===== src/rtl/step_sequencer_if.sv =====
// step_sequencer_if: control/status bundle between block-level control and
// the step sequencer. The master drives start/abort/cond; the slave (the
// sequencer) drives the status outputs.
interface step_sequencer_if #(
  parameter int unsigned NUM_STEPS = 4
);
  localparam int unsigned STEP_W = $clog2(NUM_STEPS);

  logic                 start;
  logic                 abort;
  logic [NUM_STEPS-1:0] cond;
  logic                 busy;
  logic [STEP_W-1:0]    step;
  logic                 done;
  logic                 err;
  logic [1:0]           state;

  modport master (
    output start, abort, cond,
    input  busy, step, done, err, state
  );

  modport slave (
    input  start, abort, cond,
    output busy, step, done, err, state
  );
endinterface


===== src/rtl/step_sequencer.sv =====
// step_sequencer: walks NUM_STEPS ordered steps, leaving step i only when
// cond[i] is high. start/abort control, one-cycle done pulse, and an optional
// per-step watchdog with a sticky ERROR state, built when the macro
// STEP_SEQUENCER_TIMEOUT_EN is defined.
module step_sequencer #(
  parameter int unsigned NUM_STEPS = 4,
  parameter int unsigned TIMEOUT   = 200,
  parameter int unsigned TIMEOUT_W = 8
) (
  input  logic                  clk,
  input  logic                  rst,
  step_sequencer_if.slave       bus
);
  localparam int unsigned STEP_W = $clog2(NUM_STEPS);
  localparam logic [STEP_W-1:0] LAST_STEP = STEP_W'(NUM_STEPS - 1);

  typedef enum logic [1:0] {
    S_IDLE  = 2'd0,
    S_RUN   = 2'd1,
    S_DONE  = 2'd2,
    S_ERROR = 2'd3
  } state_e;

  // Reject out-of-range configurations at elaboration time.
  if (NUM_STEPS < 2 || NUM_STEPS > 256) begin : g_bad_num_steps
    $error("step_sequencer: NUM_STEPS out of range 2..256");
  end
  if (TIMEOUT < 2 || longint'(TIMEOUT) > ((longint'(1) << TIMEOUT_W) - 1)) begin : g_bad_timeout
    $error("step_sequencer: TIMEOUT out of range 2..2^TIMEOUT_W-1");
  end

  state_e            state_q, state_d;
  logic [STEP_W-1:0] step_q,  step_d;
  logic              cond_hit;

  assign cond_hit = bus.cond[step_q];

`ifdef STEP_SEQUENCER_TIMEOUT_EN
  localparam logic [TIMEOUT_W-1:0] TIMER_LAST = TIMEOUT_W'(TIMEOUT - 1);
  logic [TIMEOUT_W-1:0] timer_q, timer_d;

  // State, step index and step timer registers.
  always_ff @(posedge clk) begin
    if (rst) begin
      state_q <= S_IDLE;
      step_q  <= '0;
      timer_q <= '0;
    end else begin
      state_q <= state_d;
      step_q  <= step_d;
      timer_q <= timer_d;
    end
  end
`else
  // State and step index registers.
  always_ff @(posedge clk) begin
    if (rst) begin
      state_q <= S_IDLE;
      step_q  <= '0;
    end else begin
      state_q <= state_d;
      step_q  <= step_d;
    end
  end
`endif

  // Next-state logic: abort beats cond[step], cond[step] beats the watchdog.
  always_comb begin
    state_d = state_q;
    step_d  = step_q;
`ifdef STEP_SEQUENCER_TIMEOUT_EN
    timer_d = timer_q;
`endif
    unique case (state_q)
      S_IDLE: begin
        if (bus.start && !bus.abort) begin
          state_d = S_RUN;
          step_d  = '0;
`ifdef STEP_SEQUENCER_TIMEOUT_EN
          timer_d = '0;
`endif
        end
      end
      S_RUN: begin
        if (bus.abort) begin
          state_d = S_IDLE;
          step_d  = '0;
        end else if (cond_hit) begin
          if (step_q == LAST_STEP) begin
            state_d = S_DONE;
            step_d  = '0;
          end else begin
            step_d  = step_q + 1'b1;
`ifdef STEP_SEQUENCER_TIMEOUT_EN
            timer_d = '0;
`endif
          end
        end else begin
`ifdef STEP_SEQUENCER_TIMEOUT_EN
          if (timer_q == TIMER_LAST) begin
            state_d = S_ERROR;
            step_d  = '0;
          end else begin
            timer_d = timer_q + 1'b1;
          end
`endif
        end
      end
      S_DONE: begin
        state_d = S_IDLE;
      end
      S_ERROR: begin
        if (bus.abort) begin
          state_d = S_IDLE;
        end
      end
      default: begin
        state_d = S_IDLE;
        step_d  = '0;
      end
    endcase
  end

  // Status outputs decode the registered state only.
  always_comb begin
    bus.busy  = (state_q == S_RUN);
    bus.done  = (state_q == S_DONE);
`ifdef STEP_SEQUENCER_TIMEOUT_EN
    bus.err   = (state_q == S_ERROR);
`else
    bus.err   = 1'b0;
`endif
    bus.step  = (state_q == S_RUN) ? step_q : '0;
    bus.state = state_q;
  end
endmodule


===== src/flat_wrapper.sv =====
// flat-port wrapper written by rule: the top's interface ports become plain ports
module step_sequencer_flat 
#(
  parameter int unsigned NUM_STEPS = 4,
  parameter int unsigned TIMEOUT   = 200,
  parameter int unsigned TIMEOUT_W = 8
)
  (clk, rst, bus_start, bus_abort, bus_cond, bus_busy, bus_step, bus_done, bus_err, bus_state);
  step_sequencer_if #(.NUM_STEPS(NUM_STEPS)) bus_i ();
  input  logic clk;
  input  logic rst;
  input wire logic [$bits(bus_i.start)-1:0] bus_start;
  input wire logic [$bits(bus_i.abort)-1:0] bus_abort;
  input wire logic [$bits(bus_i.cond)-1:0] bus_cond;
  output wire logic [$bits(bus_i.busy)-1:0] bus_busy;
  output wire logic [$bits(bus_i.step)-1:0] bus_step;
  output wire logic [$bits(bus_i.done)-1:0] bus_done;
  output wire logic [$bits(bus_i.err)-1:0] bus_err;
  output wire logic [$bits(bus_i.state)-1:0] bus_state;
  assign bus_i.start = bus_start;
  assign bus_i.abort = bus_abort;
  assign bus_i.cond = bus_cond;
  assign bus_busy = bus_i.busy;
  assign bus_step = bus_i.step;
  assign bus_done = bus_i.done;
  assign bus_err = bus_i.err;
  assign bus_state = bus_i.state;
  step_sequencer #(.NUM_STEPS(NUM_STEPS), .TIMEOUT(TIMEOUT), .TIMEOUT_W(TIMEOUT_W)) u_core (.clk(clk), .rst(rst), .bus(bus_i));
endmodule

===== config.mk =====
export PLATFORM = ihp-sg13g2
export DESIGN_NAME = step_sequencer_flat
export DESIGN_NICKNAME = d
export VERILOG_FILES = /design/src/rtl/step_sequencer_if.sv /design/src/rtl/step_sequencer.sv /design/src/flat_wrapper.sv
export SDC_FILE = /design/constraint.sdc
export NUM_CORES = 1
export LEC_CHECK = 0
export ABC_AREA = 1
export BUFFER_PORTS_ARGS = -buffer_cell sg13g2_buf_4
export CAP_MARGIN = 15
export CORE_AREA = 25 25 88 91
export CTS_BUF_LIST = sg13g2_buf_8
export DETAILED_ROUTE_END_ITERATION = 7
export DIE_AREA = 0 0 113 116
export GPL_ROUTABILITY_DRIVEN = 0
export GPL_TIMING_DRIVEN = 0
export SYNTH_ARGS = -nofsm -noshare
export SYNTH_HDL_FRONTEND = slang
export SYNTH_SLANG_ARGS = --single-unit

===== constraint.sdc =====
create_clock -name clk -period 1.1 [get_ports clk]
set_input_delay 0.275 -clock clk [delete_from_list [all_inputs] [get_ports clk]]
set_output_delay 0.275 -clock clk [all_outputs]
set_load 0.02 [all_outputs]

==> results of run 1 <==
-- synth_stat cells (all sizes together) --
| cell type | count | area (um2) |
|---|---|---|
| and3 | 1 | 12.7 |
| nor2 | 8 | 65.3 |
| inv | 8 | 50.8 |
| nand3 | 5 | 45.4 |
| o21ai | 1 | 9.07 |
| xor2 | 1 | 14.5 |
| nand2b | 1 | 9.07 |
| tiehi | 1 | 7.26 |
| a21oi | 2 | 18.1 |
| tielo | 1 | 7.26 |
| nand4 | 3 | 32.7 |
| buf | 2 | 14.5 |
| a21o | 1 | 12.7 |
| nor3 | 2 | 18.1 |
| dfrbpq | 4 | 196 |
| nand2 | 7 | 50.8 |
| nor2b | 3 | 27.2 |
-- kinds of logic after synthesis --
kind of cell	after synthesis	synth area share, %
other cells	2	2.45
flops	4	33.1
xor+xnor	1	2.45
simple gates	30	44.2
buf+inv	10	11.0
compound gates	4	6.75
-- final timing paths --
| check | from | to | slack, ps | depth (start not counted) |
|---|---|---|---|---|
| worst max register to register | u_core.bus.state[1]$_SDFFE_PP0P_ | u_core.bus.state[1]$_SDFFE_PP0P_ | 50 | 8 |
| worst min-delay path | rst | u_core.step_q[1]$_SDFFE_PP0P_ | 290 | 2 |
| worst max-delay path | u_core.bus.state[1]$_SDFFE_PP0P_ | u_core.bus.state[1]$_SDFFE_PP0P_ | 50 | 8 |
| worst min register to register | u_core.step_q[1]$_SDFFE_PP0P_ | u_core.step_q[1]$_SDFFE_PP0P_ | 360 | 2 |
-- what timing repair did --
item / CTS / global route
setup endpoints to repair: 0 / 4
setup buffers: 0 / 4
hold buffers: 0 / 0
gates resized for setup: 0 / 3
-- per-layer routing --
metal	vias up	track usage (%)	routed length (um)
Metal5	-	0	0
Metal4	0	0	0
Metal3	0	2.52	669
Metal2	168	4.64	900
Metal1	205	-	-
-- sequential cells by signal, summed over array words and instances (netlist names) --
signal            count
u_core.bus.state      2
u_core.step_q         2
-- critical path: stages (launching register included) --
cell and delay, ps:
dfrbpq_2 210, buf_2 110, nor2_1 40, inv_1 60, a21o_1 90, buf_1 140, and3_1 190, nor2_2 40
nor2_1 50
-- stage by stage --
stage	total power, uW	hold slack, ps
floorplan	386	312
global placement	471	339
detailed placement	473	358
CTS	728	292
global route	798	291
finish	757	286
-- cell usage in the layout (no fill, tap or decap) --
| cell | count |
|---|---|
| a21o_1 | 1 |
| nor3_1 | 2 |
| xor2_1 | 1 |
| buf_2 | 1 |
| a21oi_2 | 2 |
| nor2_2 | 2 |
| nor2b_1 | 3 |
| inv_2 | 1 |
| inv_4 | 1 |
| buf_1 | 5 |
| nand2b_1 | 1 |
| tiehi | 4 |
| dfrbpq_1 | 3 |
| buf_8 | 3 |
| and3_1 | 1 |
| nor2_1 | 6 |
| buf_4 | 13 |
| o21ai_1 | 1 |
| tielo | 1 |
| nand2_1 | 7 |
| inv_1 | 6 |
| dfrbpq_2 | 1 |
| nand3_1 | 5 |
| nand4_1 | 3 |
-- report_power, final --
part | internal [uW] | switching (uW)
Clock | 199 | 52.9
Sequential | 233 | 20.1
Combinational | 113 | 138
-- layout make-up --
| type | count | area [um2] | share of cell area (%) |
|---|---|---|---|
| multi-input cells | 35 | 327 | 35.6 |
| repair buffers | 17 | 220 | 24.0 |
| flip-flops and latches | 4 | 198 | 21.6 |
| clock buffers | 3 | 70.8 | 7.72 |
| inverters | 8 | 50.8 | 5.54 |
| tie cells | 5 | 36.3 | 3.96 |
| plain buffers | 2 | 14.5 | 1.58 |
==> impl_metrics.csv, run 1 <==
group,metric,value,unit
detailed_routing,routedWlPerCell,21.2,um
die,die_h,116,um
cells_and_area,final_area,916,um2
timing,fin_ws,47.4,ps
pwr,ir_worst_vdd,2.76,mV
synth,synthCells,51,
worst_setup_path,cp.required,1100,ps
timing,period_share,95.7,%
pwr,powerDensity,826,mW/mm2
clock_tree,cts_sinks,4,
clock_tree,clk_latency,120,ps
job,drv_cap,0,
grt,grt_max_degree,9,
grt,antenna_found_initial,0,
placement,placed_area,802,um2
worst_setup_path,worstSetupStartpointType,"register",
die,die_w,113,um
pwr,p_leak,0.198,uW
clock_tree,path_clk_slew,20,ps
timing,fin_skew,0.395,ps
cells_and_area,finish.net_count,84,
clock_tree,tritoncts,"done",
synth,yosysSeqAreaShare,33.1,%
timing,setup_viol,0,
detailed_routing,drc,0,
synth,yosys_register_bits,4,
synth,yosysWarningCount,1,
timing,drv_fanout,0,
die,core-area,0.00401,mm2
cells_and_area,drive_above_1_share,32.4,%
timing,tns,0,ps
grt,grt_use_total,1.74,%
detailed_routing,drt_wl_total,1.57,mm
die,fp.dieArea,0.0131,mm2
worst_setup_path,cp_max_fo,7,
placement,dp_hpwl,1.22,mm
worst_setup_path,criticalPathCategory,"reg2reg",
timing,period_needed,1050,ps
die,rows,17,
min_path,hold_path.class,"in2reg",
timing,slew_viol_final,0,
timing,hold_viol,0,
clock_tree,clock_path_buffers,2,
worst_setup_path,critical_path_arrival,1050,ps
synth,synth_cell_types,20,
outcome,status,"finished, final reports clean",
detailed_routing,vias_per_cell,5.04,
detailed_routing,ant_nets,0,
cells_and_area,finalNonFillerCells,74,
grt,grt_pass1_wl,2.29,mm
synth,syn_avg_cell_area,11.6,um2
die,start_util,14.8,%
placement,port_buffers,13,
placement,pre_cts_ws,-7.30,ps
die,pin_count,15,
clock_tree,clockRootBuffer,"buf_8",
detailed_routing,first_pass_iters,2,
cells_and_area,n_antenna_cell,0,
clock_tree,htreeDepth,1,
worst_setup_path,cp-end-kind,"register",
timing,fmax,950,MHz
grt,gr-total-overflow,0,
timing,relSlewSlack,91.5,%
clock_tree,cts_buffers,3,
grt,grt_pass1_vias,356,
placement,place_inst,67,
die,tap_cells,0,
detailed_routing,dr.first_iter.drc_count,35,
synth,syn_area,591,um2
cells_and_area,syn2layout_area_growth,54.9,%
cells_and_area,fin_util,22.9,%
timing,worst_slew_pin_slew,212,ps
cells_and_area,fill_cells,290,
detailed_routing,vias,373,
Note: power is estimated with default switching activity, not from simulation.
==> inputs of run 2 (changes only) <==
--- a/config.mk
+++ b/config.mk
@@ -5,7 +5,6 @@
 export SDC_FILE = /design/constraint.sdc
 export NUM_CORES = 1
 export LEC_CHECK = 0
-export ABC_AREA = 1
 export BUFFER_PORTS_ARGS = -buffer_cell sg13g2_buf_4
 export CAP_MARGIN = 15
 export CORE_AREA = 25 25 88 91
==> impl_metrics.csv, run 2 <==
group,metric,value,unit
clock_tree,cts_sinks,4,
detailed_routing,vias_per_cell,5.10,
synth,dominantRegCellSynth,"dfrbpq_1",
synth,synthMuxAreaShare,10.4,%
worst_setup_path,cp.required,820,ps
synth,synthCells,37,
min_path,hold_path.class,"in2reg",
clock_tree,holdBufCountCts,0,
grt,gr-total-overflow,0,
cells_and_area,final_cell_mix,"13 x buf_4, 4 x nor2_1, 4 x dfrbpq_1, 4 x tiehi",
grt,grt_pass1_wl,2.12,mm
detailed_routing,ant_nets,0,
clock_tree,tritoncts,"done",
clock_tree,clock_path_buffers,2,
cells_and_area,drive_above_1_share,31.0,%
timing,hold_viol,0,
worst_setup_path,worstSetupStartpointType,"register",
cells_and_area,layout_commonest_cell,"buf_4",
detailed_routing,drc,0,
timing,fin_skew,0.967,ps
timing,worst_slew_pin_slew,160,ps
placement,dp_hpwl,1.21,mm
synth,yosysSeqAreaShare,36.4,%
detailed_routing,routed-wl-metal3,791,um
die,tap_cells,0,
die,die_w,113,um
synth,synth.top_cells.by_count,"4 x dfrbpq_1, 4 x nor2_1, 3 x a21oi_1",
pwr,powerDensity,626,mW/mm2
synth,syn_area,539,um2
clock_tree,path_clk_slew,20,ps
synth,syn_avg_cell_area,14.6,um2
synth,yosysWarningCount,1,
die,pin_count,15,
synth,synth.largest_area_cell,"dfrbpq_1",
timing,setup_viol,0,
clock_tree,htreeDepth,1,
detailed_routing,metal2_length,600,um
grt,antenna_found_initial,0,
synth,synth_comb_area_leader,"simple AND/OR/NAND/NOR gates",
cells_and_area,syn2layout_area_growth,54.9,%
cells_and_area,fin_util,20.8,%
synth,synth_cell_types,24,
timing,fmax,961,MHz
clock_tree,clockRootBuffer,"buf_8",
detailed_routing,first_pass_iters,3,
synth,ys_top_cells_by_area,"dfrbpq_1 36%, mux4_1 7.1%, nor2_1 5.4%",
grt,top_usage_layer,"Metal3",
detailed_routing,drt_wl_total,1.39,mm
grt,grt_pass1_vias,332,
cells_and_area,finish.net_count,68,
worst_setup_path,criticalPathCategory,"reg2out",
die,fp.dieArea,0.0131,mm2
outcome,status,"finished, final reports clean",
timing,rsz0062_at_grt,"false",
pwr,p_leak,0.202,uW
detailed_routing,routedWlPerCell,24.0,um
worst_setup_path,cp_max_fo,7,
synth,synth.top_cell.area_share,36.4,%
grt,use_metal3,3.14,%
synth,synth_simple_gate_area_share,31.7,%
clock_tree,clk_latency,120,ps
detailed_routing,dr.first_iter.drc_count,18,
synth,synth_compound_area_share,15.5,%
cells_and_area,fill_cells,295,
synth,synthXorXnorAreaFrac,0,%
grt,use_metal4,0,%
grt,grt_max_degree,8,
timing,relSlewSlack,93.6,%
job,drv_cap,0,
clock_tree,cts_buffers,3,
worst_setup_path,critical_path_arrival,770,ps
pwr,ir_worst_vdd,2.87,mV
timing,period_needed,1040,ps
worst_setup_path,cp-end-kind,"output port",
grt,grt_use_metal2,3.06,%
die,rows,17,
timing,period_share,94.6,%
detailed_routing,wl_metal4,0,um
die,die_h,116,um
detailed_routing,vias,296,
die,core-area,0.00401,mm2
synth,yosys_register_bits,4,
grt,grt_use_total,1.56,%
timing,tns,0,ps
timing,drv_fanout,0,
placement,port_buffers,13,
die,start_util,13.4,%
timing,slew_viol_final,0,
cells_and_area,n_antenna_cell,0,
==> run 2: cell types whose count changed in the layout (fill, tap and decap cells not counted), moves of 2 or more <==
cell / change
and2_1: +2
nand4_1: -3
inv_1: -4
nor2_1: -2
nor2b_1: -2
buf_1: -2
nand2_1: -5
nor2_2: -2
nand3_1: -3
a21oi_1: +3
==> run 2: final timing paths <==
path                                 endpoint  slack [ps]                        startpoint  cells past startpoint
max                               bus_step[0]          60  u_core.bus.state[0]$_SDFFE_PP0P_                      3
min          u_core.bus.state[0]$_SDFFE_PP0P_         310                         bus_abort                      2
max reg2reg     u_core.step_q[0]$_SDFFE_PP0P_         120     u_core.step_q[0]$_SDFFE_PP0P_                      4
min reg2reg  u_core.bus.state[1]$_SDFFE_PP0P_         370  u_core.bus.state[1]$_SDFFE_PP0P_                      2
==> run 2: logic make-up (layout without fill, tap and decap cells) <==
group / after synthesis / in the layout
compound gates: 8 / 8
buf+inv: 3 / 21
flops: 4 / 4
mux: 2 / 2
other cells: 2 / 5
simple gates: 18 / 18
==> run 2: layout make-up <==
class,instances,area [um2],area share (%)
multi-input combinational,28,310,37.2
timing repair buffer,15,203,24.3
sequential,4,196,23.5
clock buffer,3,70.8,8.48
tie,5,36.3,4.35
inverter,2,10.9,1.30
buffer,1,7.26,0.870
==> run 2: metal layers <==
layer   vias up  share of wire, %
Metal4        0                 0
Metal2      126                43
Metal1      170                 -
Metal3        0                57
Metal5        -                 0
==> run 2: through the flow <==
stage / std cells / worst slack (ps) / cell area, um2 / power, uW / hold WS [ps]
floorplan: 40 / 124 / 561 / 240 / 334
global placement: 53 / 151 / 749 / 271 / 357
CTS: 56 / 12.4 / 820 / 526 / 306
detailed placement: 53 / 132 / 749 / 273 / 362
global route: 58 / 0.883 / 835 / 546 / 304
finish: 58 / 59.6 / 835 / 523 / 307
==> run 2: repair_timing <==
| item | in CTS | in global routing |
|---|---|---|
| hold endpoints to repair | 0 | 0 |
| setup endpoints to repair | 0 | 2 |
| resized for setup | 0 | 0 |
| setup buffers | 0 | 2 |
==> run 2: worst max-delay path: stages, from the launching register on <==
cell,delay (ps)
dfrbpq_1,240
nor2b_2,180
and2_1,130
buf_4,110
==> run 2: where the power goes <==
group / internal, uW / switching (uW) / total, uW
registers: 204 / 5.37 / 209
logic: 34.0 / 30.8 / 64.8
clock network: 199 / 49.5 / 249
total: 437 / 85.7 / 523
==> inputs of run 3 (changes only) <==
==> constraint.sdc (replaced) <==
create_clock -name clk -period 1.2 [get_ports clk]
set_input_delay 0.3 -clock clk [delete_from_list [all_inputs] [get_ports clk]]
set_output_delay 0.3 -clock clk [all_outputs]
set_load 0.02 [all_outputs]
==> impl_metrics.csv, run 3 (synthesis gave the netlist of run 2 again) <==
group,metric,value,unit
worst_setup_path,cp.required,900,ps
pwr,power,478,uW
cells_and_area,fill_cells,294,
worst_setup_path,worstSetupStartpointType,"register",
worst_setup_path,r2r_setup_slack,240,ps
worst_setup_path,cp_max_fo,7,
min_path,hold_start,"bus_abort",
detailed_routing,dr.first_iter.drc_count,7,
worst_setup_path,rr_startpoint,"u_core.step_q[0]$_SDFFE_PP0P_",
placement,dp_hpwl,1.21,mm
min_path,hold_depth,2,
detailed_routing,routedWlPerCell,24.2,um
pwr,ir_worst_vdd,2.63,mV
die,fp.dieArea,0.0131,mm2
worst_setup_path,r2r_cells,4,
cells_and_area,multiInputGateArea,310,um2
grt,gr-total-overflow,0,
pwr,comb_power_share,12.1,%
timing,period_needed,1110,ps
timing,relSlewSlack,93.7,%
detailed_routing,drt_wl_total,1.35,mm
cells_and_area,ff_latch_area,196,um2
clock_tree,tritoncts,"done",
timing,drv_fanout,0,
detailed_routing,first_pass_iters,2,
pwr,internal_power,400,uW
grt,grt_use_total,1.56,%
clock_tree,cts_sinks,4,
clock_tree,clock_path_buffers,2,
timing,fin_skew,0.950,ps
min_path,hold_path_end,"u_core.bus.state[0]$_SDFFE_PP0P_",
cells_and_area,layout_commonest_cell,"buf_4",
timing,hold_viol,0,
outcome,status,"finished, final reports clean",
die,tap_cells,0,
die,pin_count,15,
timing,fin_ws,95.0,ps
clock_tree,clockRootBuffer,"buf_8",
grt,grt_pass1_vias,332,
grt,grt_max_degree,8,
grt,antenna_found_initial,0,
detailed_routing,routed-wl-metal3,798,um
cells_and_area,n_antenna_cell,0,
cells_and_area,finish.net_count,66,
die,core-area,0.00401,mm2
timing,slew_viol_final,0,
detailed_routing,wl_metal4,0,um
clock_tree,path_clk_slew,20,ps
die,rows,17,
die,start_util,13.4,%
pwr,power_frac_seq,40.1,%
pwr,powerDensity,582,mW/mm2
detailed_routing,vias_per_cell,5.23,
detailed_routing,ant_nets,0,
cells_and_area,syn2layout_area_growth,52.2,%
pwr,p_clk_share,47.8,%
die,die_w,113,um
clock_tree,htreeDepth,1,
pwr,p_leak,0.203,uW
placement,pre_cts_ws,207,ps
clock_tree,cts_buffers,3,
placement,port_buffers,13,
pwr,switchingPower,77.8,uW
die,die_h,116,um
worst_setup_path,critical_path_arrival,810,ps
worst_setup_path,criticalPathCategory,"reg2out",
clock_tree,holdBufCountCts,0,
timing,tns,0,ps
cells_and_area,drive_above_1_share,32.1,%
timing,setup_viol,0,
worst_setup_path,timing.rr.end,"u_core.step_q[0]$_SDFFE_PP0P_",
job,drv_cap,0,
timing,period_share,92.1,%
cells_and_area,final_cell_mix,"13 x buf_4, 4 x nor2_1, 4 x dfrbpq_1, 4 x tiehi",
clock_tree,ctsResizeCount,0,
grt,grt_pass1_wl,2.12,mm
detailed_routing,drc,0,
clock_tree,cts_setup_buffers,0,
pwr,switching_share,16.3,%
clock_tree,clk_latency,120,ps
detailed_routing,metal2_length,555,um
timing,holdWs,333,ps
detailed_routing,vias,293,
min_path,hold_path.class,"in2reg",
timing,rsz0062_at_grt,"false",
worst_setup_path,cp-end-kind,"output port",
timing,fmax,905,MHz
timing,worst_slew_pin_slew,159,ps
## run 3: cell count changes in the layout (fill, tap and decap cells not counted)
cell / change
buf_1: -2
## run 3: stage by stage
step | utilization [%] | area [um2] | std cells
2_1_floorplan | - | 561 | 40
3_3_place_gp | 18.7 | 749 | 53
3_5_place_dp | 18.7 | 749 | 53
4_1_cts | 20.5 | 820 | 56
5_1_grt | 20.5 | 820 | 56
6_report | 20.5 | 820 | 56
## run 3: final cells by class
| cell class | count | share of cell area [%] |
|---|---|---|
| buffer | 1 | 0.885 |
| clock buffer | 3 | 8.63 |
| inverter | 2 | 1.33 |
| multi-input combinational | 28 | 37.8 |
| sequential | 4 | 23.9 |
| tie | 5 | 4.42 |
| timing repair buffer | 13 | 23.0 |
## run 3: metal layers
| layer | vias to the layer above | global-route usage, % | share of wire (%) |
|---|---|---|---|
| Metal3 | 0 | 3.14 | 59 |
| Metal5 | - | 0 | 0 |
| Metal4 | 0 | 0 | 0 |
| Metal1 | 166 | - | - |
| Metal2 | 127 | 3.06 | 41 |
## run 3: critical path, cell delays in order, from the launching register on
cell	delay (ps)
dfrbpq_1	230
nor2b_2	210
and2_1	140
buf_4	110
## run 3: power by group through the flow
stage                     sequential (uW)  clock [uW]  combinational [uW]
final                                 192         228                57.7
after global routing                  193         242                63.6
after CTS                             192         232                57.9
after detailed placement              193           0                57.6
after global placement                193           0                55.5
after floorplan                       194           0                26.6
## run 3: how the worst max path moves through the flow
| stage | start | to | slack (ps) | cells after the start |
|---|---|---|---|---|
| 2_1_floorplan | u_core.bus.state[0]$_SDFFE_PP0P_ | bus_step[0] | 220 | 2 |
| 3_3_place_gp | bus_cond[3] | u_core.step_q[0]$_SDFFE_PP0P_ | 230 | 5 |
| 3_5_place_dp | bus_cond[3] | u_core.step_q[0]$_SDFFE_PP0P_ | 210 | 5 |
| 4_1_cts | u_core.bus.state[0]$_SDFFE_PP0P_ | bus_step[0] | 90 | 3 |
| 5_1_grt | u_core.bus.state[0]$_SDFFE_PP0P_ | bus_step[0] | 20 | 3 |
| 6_report | u_core.bus.state[0]$_SDFFE_PP0P_ | bus_step[0] | 90 | 3 |
